--- src/rtl/alu_64_pkg.sv ---
// Shared types and opcode constants for the 64-bit Y86-64 execute-stage ALU.
package alu_64_pkg;

    typedef logic signed [63:0] word_t;

    localparam logic [1:0] ALU_ADD = 2'b00;
    localparam logic [1:0] ALU_SUB = 2'b01;
    localparam logic [1:0] ALU_AND = 2'b10;
    localparam logic [1:0] ALU_XOR = 2'b11;

    function automatic logic is_zero(input word_t v);
        return ~(|v);
    endfunction

endpackage

--- src/rtl/alu_64_if.sv ---
// Operand/opcode request and registered result/flags of the ALU, grouped as one bus.
interface alu_64_if;
    import alu_64_pkg::*;

    logic [1:0] opcode;
    word_t      a;
    word_t      b;
    word_t      res;
    logic       overflow;
    logic       zero;

    modport master (
        output opcode, a, b,
        input  res, overflow, zero
    );

    modport slave (
        input  opcode, a, b,
        output res, overflow, zero
    );

endinterface

--- src/rtl/alu_64_addsub.sv ---
// Shared 64-bit adder: subtraction is a + ~b + 1 on the same carry chain.
module alu_64_addsub
    import alu_64_pkg::*;
(
    input  word_t a,
    input  word_t b,
    input  logic  sub,
    output word_t sum,
    output logic  cout,
    output logic  ovf
);

    logic [63:0] b_eff_s;
    logic [64:0] full_s;

    // Operand conditioning, carry chain and signed-overflow detection
    always_comb begin
        b_eff_s = '0;
        full_s  = '0;
        if (sub) begin
            b_eff_s = ~b;
        end else begin
            b_eff_s = b;
        end
        full_s = {1'b0, a} + {1'b0, b_eff_s} + {64'd0, sub};
        sum    = full_s[63:0];
        cout   = full_s[64];
        // Overflow when both effective addends share a sign that the sum does not
        ovf    = (a[63] == b_eff_s[63]) && (full_s[63] != a[63]);
    end

endmodule

--- src/rtl/alu_64.sv ---
// 64-bit ALU (ADD/SUB/AND/XOR) with registered result, overflow and zero flags.
module alu_64
    import alu_64_pkg::*;
(
    input  logic     clk,
    input  logic     rst_n,
    alu_64_if.slave  bus
);

    word_t sum_s;
    logic  as_ovf_s;
    logic  unused_carry_s;
    logic  sub_s;
    word_t and_s;
    word_t xor_s;
    word_t res_s;
    logic  ovf_s;
    logic  zero_s;

    word_t res_r;
    logic  ovf_r;
    logic  zero_r;

    assign sub_s = (bus.opcode == ALU_SUB);

    alu_64_addsub u_addsub (
        .a   (bus.a),
        .b   (bus.b),
        .sub (sub_s),
        .sum (sum_s),
        .cout(unused_carry_s),
        .ovf (as_ovf_s)
    );

    // Logic ops, result select and zero detect for the next register state
    always_comb begin
        and_s  = bus.a & bus.b;
        xor_s  = bus.a ^ bus.b;
        res_s  = 64'sd0;
        ovf_s  = 1'b0;
        case (bus.opcode)
            ALU_ADD: begin
                res_s = sum_s;
                ovf_s = as_ovf_s;
            end
            ALU_SUB: begin
                res_s = sum_s;
                ovf_s = as_ovf_s;
            end
            ALU_AND: begin
                res_s = and_s;
                ovf_s = 1'b0;
            end
            ALU_XOR: begin
                res_s = xor_s;
                ovf_s = 1'b0;
            end
            default: begin
                res_s = 64'sd0;
                ovf_s = 1'b0;
            end
        endcase
        zero_s = is_zero(res_s);
    end

    // Output register stage; reset value reports a zero result
    always_ff @(posedge clk or negedge rst_n) begin
        if (!rst_n) begin
            res_r  <= 64'sd0;
            ovf_r  <= 1'b0;
            zero_r <= 1'b1;
        end else begin
            res_r  <= res_s;
            ovf_r  <= ovf_s;
            zero_r <= zero_s;
        end
    end

    assign bus.res      = res_r;
    assign bus.overflow = ovf_r;
    assign bus.zero     = zero_r;

endmodule

--- src/flat_wrapper.sv ---
// flat-port wrapper written by rule: the top's interface ports become plain ports
module alu_64_flat import alu_64_pkg::*;
  (clk, rst_n, bus_opcode, bus_a, bus_b, bus_res, bus_overflow, bus_zero);
  alu_64_if bus_i ();
  input  logic clk;
  input  logic rst_n;
  input wire logic [$bits(bus_i.opcode)-1:0] bus_opcode;
  input wire logic [$bits(bus_i.a)-1:0] bus_a;
  input wire logic [$bits(bus_i.b)-1:0] bus_b;
  output wire logic [$bits(bus_i.res)-1:0] bus_res;
  output wire logic [$bits(bus_i.overflow)-1:0] bus_overflow;
  output wire logic [$bits(bus_i.zero)-1:0] bus_zero;
  assign bus_i.opcode = bus_opcode;
  assign bus_i.a = bus_a;
  assign bus_i.b = bus_b;
  assign bus_res = bus_i.res;
  assign bus_overflow = bus_i.overflow;
  assign bus_zero = bus_i.zero;
  alu_64 u_core (.clk(clk), .rst_n(rst_n), .bus(bus_i));
endmodule
--- config.mk ---
export PLATFORM = ihp-sg13g2
export DESIGN_NAME = alu_64_flat
export DESIGN_NICKNAME = d
export VERILOG_FILES = /design/src/rtl/alu_64_pkg.sv /design/src/rtl/alu_64_if.sv /design/src/rtl/alu_64_addsub.sv /design/src/rtl/alu_64.sv /design/src/flat_wrapper.sv
export SDC_FILE = /design/constraint.sdc
export NUM_CORES = 1
export LEC_CHECK = 0
export BUFFER_PORTS_ARGS = -buffer_cell sg13g2_buf_1
export CAP_MARGIN = 40
export CORE_UTILIZATION = 50
export CTS_BUF_LIST = sg13g2_buf_2
export DETAILED_ROUTE_END_ITERATION = 7
export GPL_TIMING_DRIVEN = 0
export PLACE_DENSITY = 0.71
export SLEW_MARGIN = 20
export SYNTH_ARGS = -nofsm -noshare
export SYNTH_HDL_FRONTEND = slang
export SYNTH_SLANG_ARGS = --single-unit
--- constraint.sdc ---
create_clock -name clk -period 8.71 [get_ports clk]
set_clock_uncertainty 0.2 [all_clocks]
set_input_delay 1.742 -clock clk [delete_from_list [all_inputs] [get_ports clk]]
set_output_delay 1.742 -clock clk [all_outputs]
set_load 0.02 [all_outputs]
--- ihp-sg13g2_excerpts/config.mk ---
# Some lines of ihp-sg13g2/config.mk
# A value set with ?= is a default, which the design's own settings replace.
export DONT_USE_CELLS += \
sg13g2_lgcp_1 \
sg13g2_sighold \
sg13g2_slgcp_1 \
sg13g2_dfrbp_2
export CORE_MARGIN ?= 17.5
export PLACE_DENSITY ?= 0.65
export MIN_ROUTING_LAYER    ?= Metal2
export MAX_ROUTING_LAYER    ?= Metal5
--- ihp-sg13g2_excerpts/tech.lef ---
# Some lines of ihp-sg13g2/lef/sg13g2_tech.lef
LAYER Metal2
  TYPE ROUTING ;
  DIRECTION VERTICAL ;
  PITCH 0.48 ;
  WIDTH 0.20 ;
END Metal2
LAYER Metal3
  TYPE ROUTING ;
  DIRECTION HORIZONTAL ;
  PITCH 0.42 ;
  WIDTH 0.20 ;
END Metal3
LAYER Metal4
  TYPE ROUTING ;
  DIRECTION VERTICAL ;
  PITCH 0.48 ;
  WIDTH 0.20 ;
END Metal4
LAYER Metal5
  TYPE ROUTING ;
  DIRECTION HORIZONTAL ;
  PITCH 0.42 ;
  WIDTH 0.20 ;
END Metal5
# Some lines of ihp-sg13g2/lef/sg13g2_stdcell.lef
SITE CoreSite
  CLASS CORE ;
  SIZE 0.48 BY 3.78 ;
END CoreSite
--- ihp-sg13g2_excerpts/setRC.tcl ---
# Some lines of ihp-sg13g2/setRC.tcl
# kohm/um and pF/um, for estimates until the routed wires are extracted.
set_layer_rc -layer Metal2 -resistance 2.53519E-03 -capacitance 1.69121E-04
set_layer_rc -layer Metal3 -resistance 1.54329E-03 -capacitance 1.82832E-04
set_layer_rc -layer Metal4 -resistance 6.31424E-04 -capacitance 1.66454E-04
set_layer_rc -layer Metal5 -resistance 6.84051E-04 -capacitance 8.57431E-05
set_wire_rc -signal -resistance 2.07259E-03 -capacitance 1.73072E-04
set_wire_rc -clock -resistance 2.48603E-03 -capacitance 1.44812E-04
--- ihp-sg13g2_excerpts/cells.lib ---
/* Excerpt of the cell library that the flow read, with its values unchanged. Cells: for some kinds
   of gate, the type with the most total area after synthesis of run 1. It also covers part of the
   worst setup path after synthesis of run 1. Some of that path's arcs have their delay table, with
   only the index points near the path's slews and loads. Of an arc's conditions, only those that
   set its delay on the path are kept. Everything else is left out. */
/* ihp-sg13g2/lib/sg13g2_stdcell_typ_1p20V_25C.lib */
library (sg13g2_stdcell_typ_1p20V_25C) {
  delay_model : table_lookup;
  capacitive_load_unit (1,pf);
  leakage_power_unit : "1pW";
  time_unit : "1ns";
  voltage_unit : "1V";
  nom_temperature : 25;
  nom_voltage : 1.2;
  operating_conditions (sg13g2_stdcell_typ_1p20V_25C) {
    process : 1;
    temperature : 25;
    voltage : 1.2;
  }
  lu_table_template (TIMING_DELAY_7x7ds1) {
    variable_1 : input_net_transition;
    variable_2 : total_output_net_capacitance;
  }
  cell (sg13g2_a21oi_1) {
    area : 9.072;
    cell_leakage_power : 114.477;
    pin (Y) {
      direction : "output";
      function : "!((A1*A2)+B1)";
      max_capacitance : 0.3;
    }
    pin (A1) {
      direction : "input";
      capacitance : 0.00301392;
    }
    pin (A2) {
      direction : "input";
      capacitance : 0.00304949;
    }
    pin (B1) {
      direction : "input";
      capacitance : 0.00287829;
    }
  }
  cell (sg13g2_a221oi_1) {
    area : 14.5152;
    pin (Y) {
      direction : "output";
      function : "!((A1*A2)+(B1*B2)+C1)";
      max_capacitance : 0.3;
      timing () {
        related_pin : "A2";
        timing_sense : negative_unate;
        timing_type : combinational;
        when : "(A1 * B1 * !B2 * !C1)";
        cell_rise (TIMING_DELAY_7x7ds1) {
          index_1 ("0.0186, 0.0966");
          index_2 ("0.001, 0.0234");
          values ( \
            "0.118621, 0.318279", \
            "0.148888, 0.349803" \
          );
        }
      }
    }
    pin (A1) {
      direction : "input";
      capacitance : 0.00296655;
    }
    pin (A2) {
      direction : "input";
      capacitance : 0.00300247;
    }
    pin (B1) {
      direction : "input";
      capacitance : 0.00292453;
    }
    pin (B2) {
      direction : "input";
      capacitance : 0.00302059;
    }
    pin (C1) {
      direction : "input";
      capacitance : 0.0028559;
    }
  }
  cell (sg13g2_dfrbpq_1) {
    area : 48.9888;
    cell_leakage_power : 510.516;
    pin (Q) {
      direction : "output";
      function : "IQ";
      max_capacitance : 0.3;
    }
    pin (CLK) {
      direction : "input";
      capacitance : 0.00276968;
    }
    pin (D) {
      direction : "input";
      capacitance : 0.00141962;
    }
    pin (RESET_B) {
      direction : "input";
      capacitance : 0.00508666;
    }
    ff (IQ,IQN) {
      clear : "RESET_B'";
      clocked_on : "CLK";
      next_state : "D";
    }
  }
  cell (sg13g2_mux2_1) {
    area : 18.144;
    pin (X) {
      direction : "output";
      function : "(!S*A0)+(S*A1)";
      max_capacitance : 0.3;
      timing () {
        related_pin : "S";
        timing_sense : negative_unate;
        timing_type : combinational;
        when : "(A0 * !A1)";
        cell_fall (TIMING_DELAY_7x7ds1) {
          index_1 ("0.0966, 0.174");
          index_2 ("0.001, 0.0234");
          values ( \
            "0.171992, 0.237997", \
            "0.193266, 0.259153" \
          );
        }
      }
    }
    pin (A0) {
      direction : "input";
      capacitance : 0.00278055;
    }
    pin (A1) {
      direction : "input";
      capacitance : 0.00288461;
    }
    pin (S) {
      direction : "input";
      capacitance : 0.00505031;
    }
  }
  cell (sg13g2_nand3_1) {
    area : 9.072;
    pin (Y) {
      direction : "output";
      function : "!(A*B*C)";
      max_capacitance : 0.3;
      timing () {
        related_pin : "B";
        timing_sense : negative_unate;
        timing_type : combinational;
        cell_fall (TIMING_DELAY_7x7ds1) {
          index_1 ("0.0186, 0.0966");
          index_2 ("0.001, 0.0234");
          values ( \
            "0.0533148, 0.188643", \
            "0.0793009, 0.223065" \
          );
        }
      }
    }
    pin (A) {
      direction : "input";
      capacitance : 0.00287977;
    }
    pin (B) {
      direction : "input";
      capacitance : 0.00300949;
    }
    pin (C) {
      direction : "input";
      capacitance : 0.00297917;
    }
  }
  cell (sg13g2_nor4_2) {
    area : 21.7728;
    pin (Y) {
      direction : "output";
      function : "!(A+B+C+D)";
      max_capacitance : 0.6;
      timing () {
        related_pin : "B";
        timing_sense : negative_unate;
        timing_type : combinational;
        cell_rise (TIMING_DELAY_7x7ds1) {
          index_1 ("0.0966, 0.174");
          index_2 ("0.001, 0.0468");
          values ( \
            "0.131772, 0.407908", \
            "0.148284, 0.429142" \
          );
        }
      }
    }
    pin (A) {
      direction : "input";
      capacitance : 0.00575888;
    }
    pin (B) {
      direction : "input";
      capacitance : 0.00571716;
    }
    pin (C) {
      direction : "input";
      capacitance : 0.00567206;
    }
    pin (D) {
      direction : "input";
      capacitance : 0.00553397;
    }
  }
  cell (sg13g2_o21ai_1) {
    area : 9.072;
    cell_leakage_power : 126.64;
    pin (Y) {
      direction : "output";
      function : "!((A1+A2)*B1)";
      max_capacitance : 0.3;
    }
    pin (A1) {
      direction : "input";
      capacitance : 0.00337155;
    }
    pin (A2) {
      direction : "input";
      capacitance : 0.0033406;
    }
    pin (B1) {
      direction : "input";
      capacitance : 0.00320963;
    }
  }
  cell (sg13g2_xnor2_1) {
    area : 14.5152;
    cell_leakage_power : 194.767;
    pin (Y) {
      direction : "output";
      function : "!(A^B)";
      max_capacitance : 0.3;
    }
    pin (A) {
      direction : "input";
      capacitance : 0.00562179;
    }
    pin (B) {
      direction : "input";
      capacitance : 0.00508831;
    }
  }
}
Word-level counts from Yosys, hierarchy flattened --
Index checks and enable logic that the tools add are counted.
Cells by class: magnitude comparators 0, equal/unequal tests 5, reductions and logical operators 5, shifts and indexed selects 0, add/subtract/negate cells 2, bitwise operators 4, muxes and demuxes 3, $mul 0, div/mod/pow operators 0
Operator list (number):
- case mux 64 bit (3 select lines) | 1
- adder 64 x 1 -> 64 bit | 1
- adder 64 bit | 1
- AND 64 bit | 1
- two-way mux 64 bit | 1
- inverter 64 bit | 1
- OR reduction 64 bit | 1
- XOR 64 bit | 1
- == test 2 bit (second input constant) | 2
- OR reduction 2 bit | 2
- == test 2 x 1 -> 1 bit (second input constant) | 1
- logical NOT 2 bit | 1
- case mux 1 bit (2 select lines) | 1
- == test 1 bit | 1
- logical AND 1 bit | 1
- != test 1 bit | 1
- inverter 1 bit | 1
Storage, ports and cells: word-level logic and storage cells 22, input bits 132, latch bits 0, bits in writable memories 0, bits in registers 66, output and inout bits 66, memories 0, memory bits (read-only) 0

Depth between registers and ports, before layout --
Gate-level depths: netlist of run 1.
word-level depth 7, mapped depth 27, gate-level depth less buffers 17

Cells and area by module --
A second synthesis of run 1 with hierarchy kept.
Second synthesis, totals: cell total of the unflattened synthesis 2024, area total of the unflattened synthesis 23127.4 µm²
By module, submodules not included:
- alu_64_addsub | cells each 1588, sequential area each 0.0 µm², instances 1, area each 15837.1 µm²
- alu_64 | cells each 436, sequential area each 3233.3 µm², instances 1, area each 7290.3 µm²

Worst setup path before layout of run 1 --
Ideal clock, no wire load.
path type input to register, start point input bus_opcode[1], end point register u_core.zero_r (netlist: u_core.bus.zero), path buffers 8, data required time 8.373 ns, arrival 4.570 ns, library setup time 0.137 ns, slack 3.803 ns, stages 25, path through buf_16 > nand2b_2 > buf_16 > buf_16 > buf_16 > buf_16 > buf_16 > buf_8 > a21oi_1 > nor4_1 > a221oi_1 > buf_2 > nand3_1 > a21oi_1 > mux2_1 > a221oi_1 > nand4_1 > nor4_1 > nand4_1 > nor4_1 > nand4_1 > nor4_2 > nand4_1 > nor4_2 > nand4_1
Between the ends: word-level cells in the longest chain between the ends 7, elaborated cells between the ends (all ways) 11, classes of those cells add/sub: 2; eq/ne: 3; mux: 2; bitwise: 1; reduce/logical: 3
RTL lines:
- from (decl) | line flat_wrapper.sv:7 | input wire logic [$bits(bus_i.opcode)-1:0] bus_opcode;
- == test 2 x 1 -> 1 bit | line alu_64.sv:24, alu_64.sv:41
- two-way mux 64 bit | line alu_64_addsub.sv:20 | if (sub) begin
- adder 64 bit | line alu_64_addsub.sv:25 | full_s = {1'b0, a} + {1'b0, b_eff_s} + {64'd0, sub};
- adder 64 x 1 -> 64 bit | line alu_64_addsub.sv:25
- case mux 64 bit (3 select lines) * | line alu_64.sv:41 | case (bus.opcode)
- OR reduction 64 bit * | line alu_64_pkg.sv:12 | return ~(|v);
- inverter 1 bit * | line alu_64_pkg.sv:12
- to (signal assigned) | line alu_64.sv:75 | zero_r <= zero_s;
- to (decl) | line alu_64.sv:22 | logic zero_r;
Every way passes the cells marked *; elsewhere a longest branch is shown, timed or not.

Final worst setup path of run 1 --
Same ends and word-level chain as after synthesis.

The excerpt's cells in the synthesized netlist of run 1 --
Cells by type:
- dfrbpq_1 | number 66, area 3233.3 µm²
- xnor2_1 | number 163, area 2366.0 µm²
- o21ai_1 | number 198, area 1796.3 µm²
- a21oi_1 | number 187, area 1696.5 µm²
- mux2_1 | number 85, area 1542.2 µm²
- a221oi_1 | number 62, area 899.9 µm²
- nand3_1 | number 87, area 789.3 µm²
- nor4_2 | number 4, area 87.1 µm²
- types not in the excerpt (30) | number 1490, area 13870.0 µm²
- total | number 2342, area 26280.5 µm²

Slew, load and delay along the worst setup path after synthesis of run 1 --
Ideal clock, no wire load.
Start of the path: path type input to register, arrival at the input port 1.7420 ns
Arc by arc:
- buf_16 | pins A -> X, edges fall -> fall, input transition 0.0000 ns, load 0.0237 pF, cell delay 0.0583 ns, output arrival 1.8003 ns
- nand2b_2 | pins A_N -> Y, edges fall -> fall, input transition 0.0198 ns, load 0.0168 pF, cell delay 0.1206 ns, output arrival 1.9209 ns
- buf_16 | pins A -> X, edges fall -> fall, input transition 0.0642 ns, load 0.0582 pF, cell delay 0.0950 ns, output arrival 2.0160 ns
- buf_16 | pins A -> X, edges fall -> fall, input transition 0.0282 ns, load 0.0477 pF, cell delay 0.0760 ns, output arrival 2.0920 ns
- buf_16 | pins A -> X, edges fall -> fall, input transition 0.0252 ns, load 0.0445 pF, cell delay 0.0740 ns, output arrival 2.1660 ns
- buf_16 | pins A -> X, edges fall -> fall, input transition 0.0245 ns, load 0.0464 pF, cell delay 0.0740 ns, output arrival 2.2400 ns
- buf_16 | pins A -> X, edges fall -> fall, input transition 0.0248 ns, load 0.0428 pF, cell delay 0.0735 ns, output arrival 2.3135 ns
- buf_8 | pins A -> X, edges fall -> fall, input transition 0.0242 ns, load 0.0334 pF, cell delay 0.0771 ns, output arrival 2.3906 ns
- a21oi_1 | pins B1 -> Y, edges fall -> rise, input transition 0.0282 ns, load 0.0117 pF, cell delay 0.1118 ns, output arrival 2.5024 ns
- nor4_1 | pins C -> Y, edges rise -> fall, input transition 0.1253 ns, load 0.0029 pF, cell delay 0.0720 ns, output arrival 2.5744 ns
- a221oi_1 | pins B1 -> Y, edges fall -> rise, input transition 0.0555 ns, load 0.0027 pF, cell delay 0.1231 ns, output arrival 2.6975 ns
- buf_2 | pins A -> X, edges rise -> rise, input transition 0.1055 ns, load 0.0155 pF, cell delay 0.1189 ns, output arrival 2.8164 ns
- nand3_1 | pins B -> Y, edges rise -> fall, input transition 0.0462 ns, load 0.0030 pF, cell delay 0.0749 ns, output arrival 2.8912 ns
- a21oi_1 | pins A2 -> Y, edges fall -> rise, input transition 0.0585 ns, load 0.0104 pF, cell delay 0.1258 ns, output arrival 3.0170 ns
- mux2_1 | pins S -> X, edges rise -> fall, input transition 0.1145 ns, load 0.0030 pF, cell delay 0.1827 ns, output arrival 3.1997 ns
- a221oi_1 | pins A2 -> Y, edges fall -> rise, input transition 0.0358 ns, load 0.0058 pF, cell delay 0.1683 ns, output arrival 3.3680 ns
- nand4_1 | pins A -> Y, edges rise -> fall, input transition 0.1422 ns, load 0.0030 pF, cell delay 0.1117 ns, output arrival 3.4797 ns
- nor4_1 | pins A -> Y, edges fall -> rise, input transition 0.0904 ns, load 0.0031 pF, cell delay 0.1643 ns, output arrival 3.6440 ns
- nand4_1 | pins B -> Y, edges rise -> fall, input transition 0.1200 ns, load 0.0027 pF, cell delay 0.1173 ns, output arrival 3.7613 ns
- nor4_1 | pins D -> Y, edges fall -> rise, input transition 0.0799 ns, load 0.0031 pF, cell delay 0.1161 ns, output arrival 3.8774 ns
- nand4_1 | pins D -> Y, edges rise -> fall, input transition 0.1210 ns, load 0.0057 pF, cell delay 0.1530 ns, output arrival 4.0304 ns
- nor4_2 | pins B -> Y, edges fall -> rise, input transition 0.1174 ns, load 0.0031 pF, cell delay 0.1490 ns, output arrival 4.1794 ns
- nand4_1 | pins B -> Y, edges rise -> fall, input transition 0.0990 ns, load 0.0058 pF, cell delay 0.1374 ns, output arrival 4.3168 ns
- nor4_2 | pins A -> Y, edges fall -> rise, input transition 0.1180 ns, load 0.0031 pF, cell delay 0.1540 ns, output arrival 4.4708 ns
- nand4_1 | pins B -> Y, edges rise -> fall, input transition 0.0921 ns, load 0.0014 pF, cell delay 0.0991 ns, output arrival 4.5699 ns
End of the path: arrival 4.5699 ns, data required time 8.3725 ns, slack 3.8026 ns

==> reports/results.ini, run 1 <==
[timing]
timing.fmax_ghz = 0.119
final-hold-violation-count = 0
period_minus_slack_ns = 8.40
tightest_slew_ns = 0.441
drv_fanout = 1
setup_violations = 0
relSlewSlack_pct = 82.4
rsz0062_at_grt = no
slew_violations = 0
finalCritPeriodShare_pct = 96.5
final.setup.worst_slack_ns = 0.309

[yosys]
synth.distinct_cells = 38
synth_xor_area_share_pct = 12.4
synth_seq_cells = 66
seq_area_frac_synth_pct = 12.3
syn_area_per_cell_um2 = 11.2
synth_area_mm2 = 0.0263
synth_compound_area_share_pct = 22.8
synth_comb_area_leader = simple AND/OR/NAND/NOR gates
synth_simple_gate_area_share_pct = 32.8
syn_nets = 2474
synthTopCellsByArea = dfrbpq_1 (12%), xnor2_1 (9.0%), o21ai_1 (6.8%)
yosys.area.top_type = dfrbpq_1
yosys_warnings = 1
synthCells = 2342
muxShareOfSynthArea_pct = 5.87
synth.top_cell.area_share_pct = 12.3

[finish]
design_area_mm2 = 0.0285
layout_commonest_cell = buf_1
syn_to_final_growth_pct = 8.44
diodes = 0
layout-drive-gt1-share_pct = 5.26
layout_common_cells = buf_1 (468), o21ai_1 (198), nand2_1 (195)
instances_no_fill = 2645
fill_cells = 3237
final_nets = 2765

[setup_path]
cp.arrival_ns = 8.43
crit_path_max_incr_delay_ns = 0.34
critical_path_class = input port to flop
critical-path-slowest-cell = buf_1
cp_max_fo = 8
timing.critical_path.mode_cell = buf_1
crit_required_ns = 8.74
worstSetupEndpointType = flop
cp-start-kind = input port

[routing]
drt-pass1-iter-count = 7
dr_total_vias = 18734
vias_per_cell = 7.08
drt_iter0_markers = 2084
drtAntennaViolNets = 0
drc = 0
routedWlPerCell_um = 33.4
wirelength_mm = 88.3

[clock_network]
htree_num_levels = 4
cts_setup_buffers = 0
cts_tree = done
cts_buffer_depth = 2
clock_sinks = 66
clk_pin_slew_ns = 0.07
cts_root_buf = buf_2
numCtsBuffers = 17
hold_buffers = 0

[placement]
dp_cells = 2614
portBuffers = 94
hpwl_mm = 72.9
place_congestion = 0.550
place_ws_ns = -0.256
place_area_mm2 = 0.0283

[floorplan]
nWellTaps = 0
initial_core_util_pct = 50.6
die_w_um = 264
rows = 60
core-area_mm2 = 0.0519
dieArea_mm2 = 0.0698
pin_count = 198
die_height_um = 264

[power]
powerDensity_mw_per_mm2 = 46.9
power.leakage_nw = 1560
ir_worst_vdd_uv = 784

[min_path]
min_path_cells = 3
worstHoldPathType = input port to flop
min-delay-start = bus_b[0]
min_to = u_core.bus.res[0]

[global_routing]
grt_max_degree = 17
grt_pass1_wl_mm = 128
grt_pass1_vias = 16917
antenna_found_initial = 1
overflow = 0
grt_usage_pct = 16.2

[run]
maxCapViolations = 0

[status]
violations = fanout limit
run_status = complete, but fails checks

==> per-stage QoR <==
step           utilization, %  power (W)  TNS (ns)  hold slack [ns]
2_1_floorplan               -   0.000971         0             1.64
3_3_place_gp             51.9    0.00113         0             1.77
3_5_place_dp             54.4    0.00118    -0.256             1.77
4_1_cts                  54.9    0.00133         0             1.36
5_1_grt                  54.9    0.00141         0             1.34
6_report                 54.9    0.00134         0             1.40
==> cells by family after synthesis <==
| group | after synthesis |
|---|---|
| buffers and inverters | 424 |
| multiplexers | 85 |
| flip-flops | 66 |
| AND/OR/NAND/NOR | 959 |
| XOR/XNOR | 224 |
| AO/OA/AOI/OAI | 584 |
==> metal layers <==
layer   share of wire (%)  track usage [%]  wire, µm  up-vias
Metal1                  -                -         -     8658
Metal2                 41             36.6     35800     8456
Metal4                 14             2.77     12100       99
Metal5                1.3            0.434      1110        -
Metal3                 44             26.0     39300     1521
==> how the worst max path moves through the flow <==
| stage | start | to | slack, ns | depth (start not counted) |
|---|---|---|---|---|
| floorplan | bus_opcode[1] | u_core.bus.zero | 3.80 | 25 |
| global placement | bus_opcode[1] | u_core.bus.zero | 2.40 | 23 |
| detailed placement | bus_opcode[1] | u_core.bus.zero | -0.26 | 31 |
| CTS | bus_opcode[1] | u_core.bus.zero | 0.15 | 31 |
| global route | bus_opcode[1] | u_core.bus.zero | 0.03 | 31 |
| finish | bus_opcode[1] | u_core.bus.zero | 0.31 | 33 |
==> Yosys cell counts, drive strengths merged <==
cell / n
and3: 15
xor2: 61
and2: 86
nor2: 172
nor4: 30
xnor2: 163
a21o: 54
dfrbpq: 66
nand3: 87
nand2: 199
mux2: 85
or3: 30
nand2b: 66
nor2b: 44
o21ai: 198
and4: 10
a221oi: 62
a21oi: 194
nand4: 45
a22oi: 76
inv: 129
nand3b: 21
or2: 35
or4: 13
nor3: 106
buf: 295
==> sequential cells by signal, summed over array words and instances (netlist names) <==
register and cells:
u_core.bus.res 64, u_core.bus.overflow 1, u_core.bus.zero 1
==> critical path: cells and delay by family <==
family	cells	cell delay, ns
AO/OA/AOI/OAI	1	0.09
XOR/XNOR	1	0.12
buffers and inverters	18	3.99
multiplexers	1	0.15
AND/OR/NAND/NOR	12	2.33
==> cell type report <==
type | instances | area (µm²) | area share, %
Inverter | 129 | 704 | 2.47
Clock buffer | 17 | 154 | 0.541
Sequential cell | 66 | 3230 | 11.3
Timing Repair Buffer | 272 | 1980 | 6.93
Clock inverter | 14 | 76.2 | 0.267
Multi-Input combinational cell | 1852 | 19400 | 68.2
Buffer | 295 | 2930 | 10.3
==> power breakdown <==
part,switching (W),internal (W)
Combinational,0.000442,0.000271
Sequential,0.00000731,0.000468
Clock,0.000104,0.0000432
==> timing repair <==
item,4_1_cts,5_1_grt
resized for setup,0,2
setup endpoints to repair,0,1
hold endpoints to repair,0,0
Note: power is estimated with default switching activity, not from simulation.
==> inputs of run 2 (changes only) <==
Settings changed: CTS_BUF_LIST sg13g2_buf_2 to sg13g2_buf_4 sg13g2_buf_8, SLEW_MARGIN 20 to 10.
==> reports/results.ini, run 2 (same netlist as run 1, synthesis figures left out) <==
[floorplan]
rows = 60  ; unchanged
nWellTaps = 0  ; unchanged
dieArea_mm2 = 0.0698  ; unchanged
die_w_um = 264  ; unchanged
pin_count = 198  ; unchanged
die_height_um = 264  ; unchanged
initial_core_util_pct = 50.6  ; unchanged
core-area_mm2 = 0.0519  ; unchanged

[finish]
layout-drive-gt1-share_pct = 5.29  ; +0.038 points
layout_common_cells = buf_1 (467), o21ai_1 (198), nand2_1 (195)
fill_cells = 3210  ; -0.83%
final_nets = 2765  ; unchanged
layout_commonest_cell = buf_1
multi_input_area_mm2 = 0.0194  ; unchanged
diodes = 0  ; unchanged
finalCoreUtilization_pct = 55.4  ; +0.48 points
syn_to_final_growth_pct = 9.38
largest_register_ffs = 64  ; unchanged
final-seq-area_mm2 = 0.00323  ; unchanged
design_area_mm2 = 0.0287  ; +0.87%

[placement]
hpwl_mm = 72.9  ; unchanged
place_area_mm2 = 0.0283  ; unchanged
place_congestion = 0.550  ; unchanged
portBuffers = 94  ; unchanged

[clock_network]
clock_sinks = 66  ; unchanged
cts_buffer_depth = 2  ; unchanged
clk_pin_slew_ns = 0.03  ; -0.04 ns
cts_root_buf = buf_8
cts_tree = done
htree_num_levels = 4  ; unchanged
hold_buffers = 0  ; unchanged
numCtsBuffers = 17  ; unchanged

[setup_path]
cp_max_fo = 8  ; unchanged
critical-path-slowest-cell = buf_1
cp_num_buf_inv = 18  ; unchanged
critPathTopFamily = buffers and inverters
critical_path_class = input port to flop
crit_required_ns = 8.61  ; -0.13 ns
cp.arrival_ns = 8.35  ; -0.08 ns
crit_path_max_incr_delay_ns = 0.33  ; about the same
worstSetupEndpointType = flop
timing.critical_path.mode_cell = buf_1
cp-start-kind = input port

[routing]
wirelength_mm = 88.4  ; +0.12%
routedWlPerCell_um = 33.4  ; +0.12%
drt_iter0_markers = 1958  ; -6.0%
dr_total_vias = 18612  ; -0.65%
drc = 0  ; unchanged
vias_per_cell = 7.04  ; -0.65%
drtAntennaViolNets = 0  ; unchanged
dr_wl_metal3_mm = 39.4  ; +0.29%
drt-pass1-iter-count = 7  ; unchanged
wl_metal4_mm = 11.3  ; -6.8%
top_layer = Metal5
metal2Wirelength_mm = 36.6  ; +2.3%

[power]
powerDensity_mw_per_mm2 = 50.9  ; +8.6%
total_power_w = 0.00146  ; +9.6%
power.leakage_nw = 1560  ; -0.35%
ir_worst_vdd_uv = 3270  ; +320%

[timing]
rsz0062_at_grt = no
tightest_slew_ns = 0.417  ; -0.0243 ns
period_minus_slack_ns = 8.45  ; +0.0491 ns
timing.fmax_ghz = 0.118  ; -0.58%
drv_fanout = 1  ; unchanged
slew_violations = 0  ; unchanged
finalCritPeriodShare_pct = 97.0  ; +0.56 points
setup_violations = 0  ; unchanged
final-hold-violation-count = 0  ; unchanged
relSlewSlack_pct = 83.4  ; +0.97 points

[run]
maxCapViolations = 0  ; unchanged

[status]
violations = fanout limit
run_status = complete, but fails checks

[global_routing]
grt_max_degree = 17  ; unchanged
antenna_found_initial = 0  ; -1
grt_usage_pct = 16.2  ; +0.019 points
overflow = 0  ; unchanged
grt_pass1_vias = 16884  ; -0.20%
grt_pass1_wl_mm = 128  ; +0.11%

[min_path]
worstHoldPathType = input port to flop

==> run 2: cell count changes in the layout (fill, tap and decap cells not counted) <==
cell | previous run | this run
buf_1 | 468 | 467
buf_8 | 12 | 29
buf_2 | 75 | 59
==> run 2: repair_timing <==
action,in CTS,in global routing
resized for setup,0,3
setup buffers,0,0
setup endpoints to repair,0,1
==> run 2: final timing paths <==
| check | start | to | slack [ns] | cells past startpoint |
|---|---|---|---|---|
| worst max-delay path | bus_opcode[1] | u_core.bus.zero | 0.26 | 33 |
| worst min-delay path | bus_b[0] | u_core.bus.res[0] | 1.53 | 3 |
| max in group asynchronous | rst_n | u_core.bus.overflow | 5.64 | 5 |
| min in group asynchronous | rst_n | u_core.bus.res[19] | 1.86 | 2 |
==> run 2: routing by layer <==
metal | GRT usage [%] | up-vias
Metal4 | 2.63 | 81
Metal5 | 0.468 | -
Metal3 | 26.0 | 1391
Metal1 | - | 8665
Metal2 | 36.9 | 8475
==> run 2: cell type report <==
cell class	instances	share of cell area (%)
multi-input combinational	1852	67.6
sequential	66	11.2
buffer	295	10.2
timing repair buffer	272	6.88
inverter	129	2.45
clock buffer	17	1.39
clock inverter	14	0.265
==> run 2: where the power goes <==
group / switching (W) / internal, W / total (W)
clock: 0.000122 / 0.000147 / 0.000270
sequential: 0.00000732 / 0.000473 / 0.000481
combinational: 0.000443 / 0.000271 / 0.000714
==> run 2: metrics by stage <==
step	hold WS [ns]	TNS, ns	std cells	worst slack (ns)
after detailed placement	1.77	-0.256	2614	-0.256
after global placement	1.77	0	2436	2.40
after global routing	1.50	0	2645	0.0365
final	1.53	0	2645	0.260
after CTS	1.50	0	2645	0.000648
after floorplan	1.64	0	2342	3.80
==> run 2: tightest hold or removal path, delay by kind of cell <==
kind | cells | cell delay [ns]
buffers and inverters | 1 | 0.09
AND/OR/NAND/NOR | 1 | 0.06
AO/OA/AOI/OAI | 1 | 0.04
==> inputs of run 3 (changes only) <==
Clock period 8.71 ns to 8.1 ns, I/O delays scaled along.
==> reports/results.ini, run 3 (same netlist as run 1, synthesis figures left out) <==
[setup_path]
critical_path_class = input port to flop
cp_num_buf_inv = 18  ; unchanged
critical-path-slowest-cell = buf_1
crit_required_ns = 8.00  ; -0.61 ns
worstSetupEndpointType = flop
critPathTopFamily = buffers and inverters
cp_max_fo = 8  ; unchanged
cp-start-kind = input port
cp.arrival_ns = 7.72  ; -0.63 ns
crit_path_max_incr_delay_ns = 0.33  ; about the same

[routing]
drt-pass1-iter-count = 5  ; -2
vias_per_cell = 7.05  ; +0.20%
wirelength_mm = 88.4  ; about the same
drt_iter0_markers = 1931  ; -1.4%
dr_total_vias = 18650  ; +0.20%
drtAntennaViolNets = 0  ; unchanged
drc = 0  ; unchanged
routedWlPerCell_um = 33.4  ; about the same

[timing]
whs_ns = 1.41  ; -0.121 ns
slew_violations = 0  ; unchanged
finalSetupTns_ns = 0  ; unchanged
relSlewSlack_pct = 82.0  ; -1.4 points
rsz0062_at_grt = no
finalCritPeriodShare_pct = 96.5
period_minus_slack_ns = 7.82
tightest_slew_ns = 0.452  ; +0.0356 ns
timing.fmax_ghz = 0.128
drv_fanout = 1  ; unchanged
setup_violations = 0  ; unchanged
final-hold-violation-count = 0  ; unchanged

[floorplan]
rows = 60  ; unchanged
core-area_mm2 = 0.0519  ; unchanged
die_height_um = 264  ; unchanged
dieArea_mm2 = 0.0698  ; unchanged
pin_count = 198  ; unchanged
die_w_um = 264  ; unchanged
nWellTaps = 0  ; unchanged
initial_core_util_pct = 50.6  ; unchanged

[power]
total_power_w = 0.00158  ; +7.6%
power.leakage_nw = 1560  ; about the same
ir_worst_vdd_uv = 3530  ; +7.9%
powerDensity_mw_per_mm2 = 54.8  ; +7.5%

[global_routing]
antenna_found_initial = 0  ; unchanged
grt_max_degree = 17  ; unchanged
use_metal3_pct = 26.0  ; about the same
busiest_layer = Metal2
use_metal2_pct = 36.8  ; about the same
grt_usage_pct = 16.2  ; about the same
gr-usage-metal4_pct = 2.66  ; +0.037 points
overflow = 0  ; unchanged
grt_pass1_wl_mm = 128  ; about the same
grt_pass1_vias = 16893  ; +0.053%

[clock_network]
clk_pin_slew_ns = 0.03  ; about the same
hold_buffers = 0  ; unchanged
cts_tree = done
htree_num_levels = 4  ; unchanged
numCtsBuffers = 17  ; unchanged
cts_root_buf = buf_8
clock_sinks = 66  ; unchanged
cts_setup_buffers = 0  ; unchanged
cts_buffer_depth = 2  ; unchanged

[min_path]
worstHoldPathType = input port to flop
min-delay-start = bus_b[0]
min_path_cells = 3  ; unchanged
min_to = u_core.bus.res[0]

[finish]
syn_to_final_growth_pct = 9.41  ; about the same
layout-drive-gt1-share_pct = 5.44  ; +0.15 points
largest_register_ffs = 64  ; unchanged
layout_common_cells = buf_1 (463), o21ai_1 (198), nand2_1 (195)
finalCoreUtilization_pct = 55.4  ; about the same
multi_input_area_mm2 = 0.0194  ; unchanged
final-seq-area_mm2 = 0.00323  ; unchanged
fill_cells = 3208  ; -0.062%
layout_commonest_cell = buf_1
final_nets = 2765  ; unchanged
diodes = 0  ; unchanged

[placement]
hpwl_mm = 72.9  ; unchanged
place_congestion = 0.550  ; unchanged
portBuffers = 94  ; unchanged

[status]
run_status = complete, but fails checks
violations = fanout limit

[run]
maxCapViolations = 0  ; unchanged

## run 3: changes by cell type in the layout (fill, tap and decap cells not counted)
cell   delta
buf_1     -4
buf_2     +4
## run 3: what timing repair did
item | 4_1_cts | 5_1_grt
setup endpoints to repair | 1 | 1
resized for setup | 4 | 3
endpoints found under the hold margin | 0 | 0
## run 3: layout make-up
type / instances / area share, %
sequential: 66 / 11.2
multi-input combinational: 1852 / 67.6
buffer: 295 / 10.2
inverter: 129 / 2.45
clock buffer: 17 / 1.39
clock inverter: 14 / 0.265
timing repair buffer: 272 / 6.90
## run 3: worst min-delay path, stage by stage
cell and delay [ns]:
buf_1 0.09, nand3_1 0.06, o21ai_1 0.04
## run 3: routing by layer
metal | part of all wire (%) | wire length, µm | vias to the layer above
Metal3 | 45 | 39400 | 1409
Metal1 | - | - | 8657
Metal2 | 41 | 36300 | 8504
Metal5 | 1.3 | 1120 | -
Metal4 | 13 | 11500 | 80
## run 3: through the flow
step | instances | cell area [µm²] | setup WS [ns]
2_1_floorplan | 2342 | 26300 | 3.31
3_3_place_gp | 2436 | 27000 | 1.92
3_5_place_dp | 2614 | 28300 | -0.744
4_1_cts | 2645 | 28800 | 0.124
5_1_grt | 2645 | 28800 | 0.0234
6_report | 2645 | 28800 | 0.281
## run 3: worst max path at each step
| stage | depth (start not counted) | start | slack [ns] | to |
|---|---|---|---|---|
| 5_1_grt | 31 | bus_opcode[1] | 0.02 | u_core.bus.zero |
| 6_report | 32 | bus_opcode[1] | 0.28 | u_core.bus.zero |
| 4_1_cts | 31 | bus_opcode[1] | 0.12 | u_core.bus.zero |
| 3_5_place_dp | 31 | bus_opcode[1] | -0.74 | u_core.bus.zero |
| 3_3_place_gp | 23 | bus_opcode[1] | 1.92 | u_core.bus.zero |
| 2_1_floorplan | 25 | bus_opcode[1] | 3.31 | u_core.bus.zero |
## run 3: power by group
part	internal, W	switching [W]
Sequential	0.000509	0.00000783
Clock	0.000158	0.000131
Combinational	0.000291	0.000476
